==> config.mk <==
export PLATFORM = ihp-sg13g2
export DESIGN_NAME = elevator_request_scheduler
export DESIGN_NICKNAME = d
export VERILOG_FILES = /design/src/rtl/elev_defs_pkg.sv /design/src/rtl/elev_door_timer.sv /design/src/rtl/elevator_request_scheduler.sv
export SDC_FILE = /design/constraint.sdc
export NUM_CORES = 1
export LEC_CHECK = 0
export BUFFER_PORTS_ARGS = -buffer_cell sg13g2_buf_2
export CAP_MARGIN = 10
export CORE_MARGIN = 20
export CORE_UTILIZATION = 52
export CTS_CLUSTER_SIZE = 6
export DETAILED_ROUTE_END_ITERATION = 10
export PLACE_DENSITY = 0.77
export SLEW_MARGIN = 30
export SYNTH_ARGS = -nofsm -noshare
export SYNTH_HDL_FRONTEND = slang
export SYNTH_SLANG_ARGS = --single-unit
==> constraint.sdc <==
create_clock -name clk -period 1.25 [get_ports clk]
set_input_delay 0.25 -clock clk [delete_from_list [all_inputs] [get_ports clk]]
set_output_delay 0.25 -clock clk [all_outputs]
set_load 0.02 [all_outputs]
==> src/rtl/elev_defs_pkg.sv <==
// Shared definitions for the elevator request scheduler.
// Holds the floor index width, the FSM state encoding, the direction
// encoding and two small helpers that scan the pending-request bitmap.
package elev_defs;

  localparam int FLOOR_W    = 2;
  localparam int NUM_FLOORS = 1 << FLOOR_W;

  typedef enum logic [1:0] {
    ST_IDLE = 2'd0,
    ST_MOVE = 2'd1,
    ST_DOOR = 2'd2
  } state_t;

  localparam logic DIR_UP   = 1'b1;
  localparam logic DIR_DOWN = 1'b0;

  // True when any pending floor lies strictly beyond 'floor' in direction 'dir'.
  function automatic logic any_ahead(input logic [NUM_FLOORS-1:0] pend,
                                     input logic [FLOOR_W-1:0]    floor,
                                     input logic                  dir);
    logic hit;
    hit = 1'b0;
    for (int i = 0; i < NUM_FLOORS; i++) begin
      if (pend[i] && (((dir == DIR_UP) && (i > int'(floor))) ||
                      ((dir == DIR_DOWN) && (i < int'(floor))))) begin
        hit = 1'b1;
      end
    end
    return hit;
  endfunction

  // Nearest pending floor at or beyond 'floor' in direction 'dir';
  // returns 'floor' itself when nothing is pending that way.
  function automatic logic [FLOOR_W-1:0] nearest(input logic [NUM_FLOORS-1:0] pend,
                                                 input logic [FLOOR_W-1:0]    floor,
                                                 input logic                  dir);
    logic [FLOOR_W-1:0] res;
    res = floor;
    if (dir == DIR_UP) begin
      // Scan top-down so the last hit is the smallest floor >= current.
      for (int i = NUM_FLOORS - 1; i >= 0; i--) begin
        if (pend[i] && (i >= int'(floor))) res = FLOOR_W'(i);
      end
    end else begin
      // Scan bottom-up so the last hit is the largest floor <= current.
      for (int i = 0; i < NUM_FLOORS; i++) begin
        if (pend[i] && (i <= int'(floor))) res = FLOOR_W'(i);
      end
    end
    return res;
  endfunction

endpackage

==> src/rtl/elev_door_timer.sv <==
// Door hold timer.
// A load pulse (re)starts a down-counter at DOOR_CYCLES; door_open is high
// while the counter is non-zero, and expire flags the last open cycle
// (count == 1) so the scheduler can leave DOOR on the same edge the door shuts.
// Ports:
//   clk, reset  : clock, synchronous active-high reset
//   load        : start or restart the hold period
//   door_open   : registered door command
//   expire      : high during the final open cycle
module elev_door_timer #(
  parameter int DOOR_CYCLES = 16
) (
  input  logic clk,
  input  logic reset,
  input  logic load,
  output logic door_open,
  output logic expire
);

  localparam int CNT_W = $clog2(DOOR_CYCLES + 1);

  logic [CNT_W-1:0] cnt_q, cnt_d;
  logic             door_open_q, door_open_d;

  always_comb begin
    cnt_d = cnt_q;
    if (load) begin
      cnt_d = CNT_W'(DOOR_CYCLES);
    end else if (cnt_q != '0) begin
      cnt_d = cnt_q - CNT_W'(1);
    end
    door_open_d = (cnt_d != '0);
  end

  always_ff @(posedge clk) begin
    if (reset) begin
      cnt_q       <= '0;
      door_open_q <= 1'b0;
    end else begin
      cnt_q       <= cnt_d;
      door_open_q <= door_open_d;
    end
  end

  assign door_open = door_open_q;
  assign expire    = (cnt_q == CNT_W'(1));

endmodule

==> src/rtl/elevator_request_scheduler.sv <==
// SCAN-policy sequencing controller for a 4-floor elevator car.
// Latches floor requests into a pending bitmap, keeps travelling in the
// current direction while requests remain ahead, opens the door for
// DOOR_CYCLES at each serviced floor, and tracks the floor from move_done.
// Optional build macro: ELEV_DOOR_REOPEN_EN -- a request for the current
// floor while the door is open restarts the door hold period.
// Ports:
//   clk, reset     : clock, synchronous active-high reset
//   req_valid/req_floor : request strobe and floor
//   move_done      : car has travelled one floor in the commanded direction
//   motor_up/motor_down, door_open : registered actuator commands
//   actual_floor, down_up_Flag, target_floor, pending, busy : status
//   dbg_state      : current FSM state (ST_IDLE/ST_MOVE/ST_DOOR encoding)
// Handshake: req_valid is a plain strobe with no ready; every asserted cycle
// is one request, consumed at the next rising edge.
module elevator_request_scheduler
  import elev_defs::*;
#(
  parameter int DOOR_CYCLES = 16,
  parameter int INIT_FLOOR  = 0
) (
  input  logic                  clk,
  input  logic                  reset,
  input  logic                  req_valid,
  input  logic [FLOOR_W-1:0]    req_floor,
  input  logic                  move_done,
  output logic                  motor_up,
  output logic                  motor_down,
  output logic                  door_open,
  output logic [FLOOR_W-1:0]    actual_floor,
  output logic                  down_up_Flag,
  output logic [FLOOR_W-1:0]    target_floor,
  output logic [NUM_FLOORS-1:0] pending,
  output logic                  busy,
  output logic [1:0]            dbg_state
);

  state_t                  state_q, state_d;
  logic [FLOOR_W-1:0]      actual_floor_q, actual_floor_d;
  logic                    dir_q, dir_d;
  logic [NUM_FLOORS-1:0]   pending_q, pending_d;
  logic [FLOOR_W-1:0]      target_floor_q, target_floor_d;
  logic                    motor_up_q, motor_up_d;
  logic                    motor_down_q, motor_down_d;
  logic                    busy_q, busy_d;

  logic [NUM_FLOORS-1:0]   req_vec, set_vec, clr_vec, pend_arrive;
  logic                    door_same, door_reload, door_load, door_expire;

  elev_door_timer #(.DOOR_CYCLES(DOOR_CYCLES)) u_door_timer (
    .clk       (clk),
    .reset     (reset),
    .load      (door_load),
    .door_open (door_open),
    .expire    (door_expire)
  );

  always_comb begin
    req_vec = '0;
    if (req_valid) req_vec[req_floor] = 1'b1;

    // A request for the floor whose door is already open is never latched.
    door_same = (state_q == ST_DOOR) && req_valid && (req_floor == actual_floor_q);
`ifdef ELEV_DOOR_REOPEN_EN
    door_reload = door_same;
`else
    door_reload = 1'b0;
`endif
    set_vec = door_same ? '0 : req_vec;
    // Arrival decisions also see this cycle's request, so a request that
    // lands together with move_done still stops the car.
    pend_arrive = pending_q | set_vec;

    state_d        = state_q;
    actual_floor_d = actual_floor_q;
    dir_d          = dir_q;
    clr_vec        = '0;
    door_load      = door_reload;

    case (state_q)
      ST_IDLE: begin
        if (pending_q[actual_floor_q]) begin
          state_d                 = ST_DOOR;
          clr_vec[actual_floor_q] = 1'b1;
          door_load               = 1'b1;
        end else if (any_ahead(pending_q, actual_floor_q, dir_q)) begin
          state_d = ST_MOVE;
        end else if (any_ahead(pending_q, actual_floor_q, ~dir_q)) begin
          dir_d   = ~dir_q;
          state_d = ST_MOVE;
        end
      end
      ST_MOVE: begin
        if (move_done) begin
          if (((dir_q == DIR_UP) && (actual_floor_q == FLOOR_W'(NUM_FLOORS - 1))) ||
              ((dir_q == DIR_DOWN) && (actual_floor_q == '0))) begin
            // Travel past either end is impossible; hold position and stop.
            state_d = ST_IDLE;
          end else begin
            actual_floor_d = (dir_q == DIR_UP) ? actual_floor_q + FLOOR_W'(1)
                                               : actual_floor_q - FLOOR_W'(1);
            if (pend_arrive[actual_floor_d]) begin
              state_d                 = ST_DOOR;
              clr_vec[actual_floor_d] = 1'b1;
              door_load               = 1'b1;
            end else if (any_ahead(pend_arrive, actual_floor_d, dir_q)) begin
              state_d = ST_MOVE;
            end else if (any_ahead(pend_arrive, actual_floor_d, ~dir_q)) begin
              dir_d = ~dir_q;
            end else begin
              state_d = ST_IDLE;
            end
          end
        end
      end
      ST_DOOR: begin
        if (door_expire && !door_reload) state_d = ST_IDLE;
      end
      default: state_d = ST_IDLE;
    endcase

    // Clears only occur when a door opens at that floor, so clear-over-set
    // here is exactly the required conflict rule.
    pending_d      = (pending_q | set_vec) & ~clr_vec;
    target_floor_d = nearest(pending_q, actual_floor_q, dir_q);
    motor_up_d     = (state_d == ST_MOVE) && (dir_d == DIR_UP);
    motor_down_d   = (state_d == ST_MOVE) && (dir_d == DIR_DOWN);
    busy_d         = (state_d != ST_IDLE);
  end

  always_ff @(posedge clk) begin
    if (reset) begin
      state_q        <= ST_IDLE;
      actual_floor_q <= FLOOR_W'(INIT_FLOOR);
      dir_q          <= DIR_UP;
      pending_q      <= '0;
      target_floor_q <= FLOOR_W'(INIT_FLOOR);
      motor_up_q     <= 1'b0;
      motor_down_q   <= 1'b0;
      busy_q         <= 1'b0;
    end else begin
      state_q        <= state_d;
      actual_floor_q <= actual_floor_d;
      dir_q          <= dir_d;
      pending_q      <= pending_d;
      target_floor_q <= target_floor_d;
      motor_up_q     <= motor_up_d;
      motor_down_q   <= motor_down_d;
      busy_q         <= busy_d;
    end
  end

  assign motor_up     = motor_up_q;
  assign motor_down   = motor_down_q;
  assign actual_floor = actual_floor_q;
  assign down_up_Flag = dir_q;
  assign target_floor = target_floor_q;
  assign pending      = pending_q;
  assign busy         = busy_q;
  assign dbg_state    = state_q;

endmodule

==> impl_metrics.env <==
export IMPL_clk_pin_slew_ns=0.04
export IMPL_numCtsBuffers=5
export IMPL_rows=17
export IMPL_rsz0062_at_grt="yes"
export IMPL_powerDensity_mw_per_mm2=590
export IMPL_p_total_mw=2.04
export IMPL_clk_latency_ns=0.19
export IMPL_drc=0
export IMPL_num_tap_cells=0
export IMPL_max_cap_violations=0
export IMPL_grt_busiest_layer="Metal2"
export IMPL_fillers=212
export IMPL_portBuffers=20
export IMPL_synthToLayoutAreaGrowth_pct=33.8
export IMPL_crit_required_ns=1.31
export IMPL_antenna_found_initial=0
export IMPL_initial_core_util=0.573
export IMPL_drive_gt1_frac=0.162
export IMPL_synthCells=187
export IMPL_grt_max_degree=9
export IMPL_finalNonFillerCells=290
export IMPL_status="finished with violations"
export IMPL_cts_hold_buf=0
export IMPL_yosys_most_used_dff="dfrbpq_1"
export IMPL_dpl_hpwl_um=5080
export IMPL_drv_fanout=0
export IMPL_die_y_um=110
export IMPL_violations="negative setup slack"
export IMPL_fin_crit_sh=1.20
export IMPL_drv_slew=0
export IMPL_use_metal2=0.192
export IMPL_route_vias_total=1730
export IMPL_startpoint_type="flip-flop"
export IMPL_worstMarginPinSlew_ns=0.301
export IMPL_overflow=0
export IMPL_dr_pass1_iters=4
export IMPL_leakagePower_nw=84.2
export IMPL_io_pin_count=21
export IMPL_final_common_cell="buf_1"
export IMPL_root_buffer="buf_4"
export IMPL_grt_use_metal4=0.00471
export IMPL_grt_pass1_wl_um=10400
export IMPL_fmax_ghz=0.667
export IMPL_slew_headroom=0.880
export IMPL_metal3_usage=0.111
export IMPL_detail_route_vias_per_cell=5.97
export IMPL_netlist_area_mm2=0.00258
export IMPL_tns_ns=-2.62
export IMPL_diodes=0
export IMPL_layout_common_cells="buf_1 (60), buf_2 (28), nor2_1 (25)"
export IMPL_fp_dieArea_mm2=0.0122
export IMPL_cts_tree="built"
export IMPL_worstPathMaxFanout=4
export IMPL_cts_path_max_buffers=2
export IMPL_worstPathArrival_ns=1.55
export IMPL_grt_pass1_vias=1713
export IMPL_worstSetupPathType="flip-flop to flip-flop"
export IMPL_fin_crit_ns=1.50
export IMPL_yosysWarningCount=1
export IMPL_setup_viol=16
export IMPL_wire_per_inst_um=21.8
export IMPL_place_inst=278
export IMPL_hold_class="input pin to flip-flop"
export IMPL_ant_nets=0
export IMPL_peakVddDrop_mv=9.57
export IMPL_ys_seq_elements=20
export IMPL_gp_congestion=0.500
export IMPL_routed_wl_um=6320
export IMPL_hold_viol_final=0
export IMPL_fin_nets=295
export IMPL_critPathCaptureType="flip-flop"
export IMPL_avgSynthCellArea_um2=13.8
export IMPL_grt_use_total=0.0742
export IMPL_core_area_mm2=0.00450
export IMPL_whs_ns=0.225
export IMPL_final_util=0.767
export IMPL_synth_cell_types=33
export IMPL_numClockSinks=20
export IMPL_fin_skew_ns=0.0107
export IMPL_cts_htree_levels=2
export IMPL_fp_dieW_um=110
export IMPL_synth_seq_area_share=0.380
export IMPL_worst_slack_ns=-0.249
export IMPL_drtIter0Drc=208
per-layer routing:
| metal | up-vias | routed length (µm) |
|---|---|---|
| Metal5 | - | 9 |
| Metal4 | 2 | 548 |
| Metal3 | 113 | 2680 |
| Metal2 | 751 | 3080 |
| Metal1 | 864 | - |
stage by stage:
step	instance area [µm²]	worst slack (ns)
floorplan	2730	-0.124
global placement	3290	-0.143
detailed placement	3290	-0.202
CTS	3440	-0.192
global route	3450	-0.332
finish	3450	-0.249
where the power goes:
group	internal (mW)	switching (mW)
clock network	0.174	0.157
registers	1.02	0.0566
logic	0.278	0.346
worst paths after layout:
path / startpoint / endpoint / slack [ns] / cells after the start
setup / recovery: dbg_state[1] / motor_down / -0.25 / 9
hold / removal: reset / target_floor[1] / 0.23 / 2
setup reg to reg: dbg_state[1] / motor_down / -0.25 / 9
hold reg to reg: u_door_timer.cnt_q[4] / u_door_timer.cnt_q[4] / 0.31 / 2
critical path, cell delays in order (launching register included):
cell and delay (ns):
dfrbpq_2 0.19, nor2b_2 0.14, nand3_1 0.15, a21o_1 0.18, a22oi_1 0.10, nand4_1 0.17, buf_2 0.13, o21ai_1 0.14
buf_1 0.11, a21oi_1 0.07
layout make-up:
cell class / instances / area (µm²) / area share
inverters: 9 / 52.6 / 0.0152
tie cells: 20 / 145 / 0.0420
clock buffers: 8 / 94.3 / 0.0273
flip-flops and latches: 20 / 982 / 0.284
repair buffers: 86 / 682 / 0.197
multi-input cells: 147 / 1500 / 0.434
Yosys cell counts (2+ instances only):
cell,count,area [µm²]
inv_2,2,14.5
inv_1,7,38.1
a221oi_1,6,87.1
a21o_1,5,63.5
nand4_1,3,32.7
nor2b_1,6,54.4
nand2b_1,4,36.3
dfrbpq_1,20,980
or2_1,4,36.3
o21ai_1,21,191
nor4_1,2,21.8
nand2_1,9,65.3
nor3_1,8,72.6
buf_1,8,58.1
and4_1,2,29.0
nand3b_1,2,25.4
nand3_1,8,72.6
mux4_1,2,76.2
and2_1,8,72.6
a22oi_1,5,54.2
mux2_1,2,36.3
a21oi_1,17,154
nor2_1,26,189
what timing repair did:
action	CTS	global route
setup endpoints to repair	14	16
setup buffers	4	2
pin swaps	11	4
resized for setup	7	1
cells by family (layout without fill, tap and decap cells):
family          count (synthesis)  count (layout)  synth area share
buf+inv                        19             103            0.0520
simple gates                   87              87             0.298
flops                          20              20             0.380
compound gates                 54              54             0.213
mux                             4               4            0.0436
other cells                     1              20           0.00281
xor+xnor                        2               2            0.0112
state kept, by name, indices dropped and copies added, names as in the netlist:
signal	count
actual_floor	2
dbg_state	2
u_door_timer.cnt_q	5
motor_up	1
u_door_timer.door_open	1
busy	1
motor_down	1
target_floor	2
down_up_Flag	1
pending	4
Note: power is estimated with default switching activity, not from simulation.
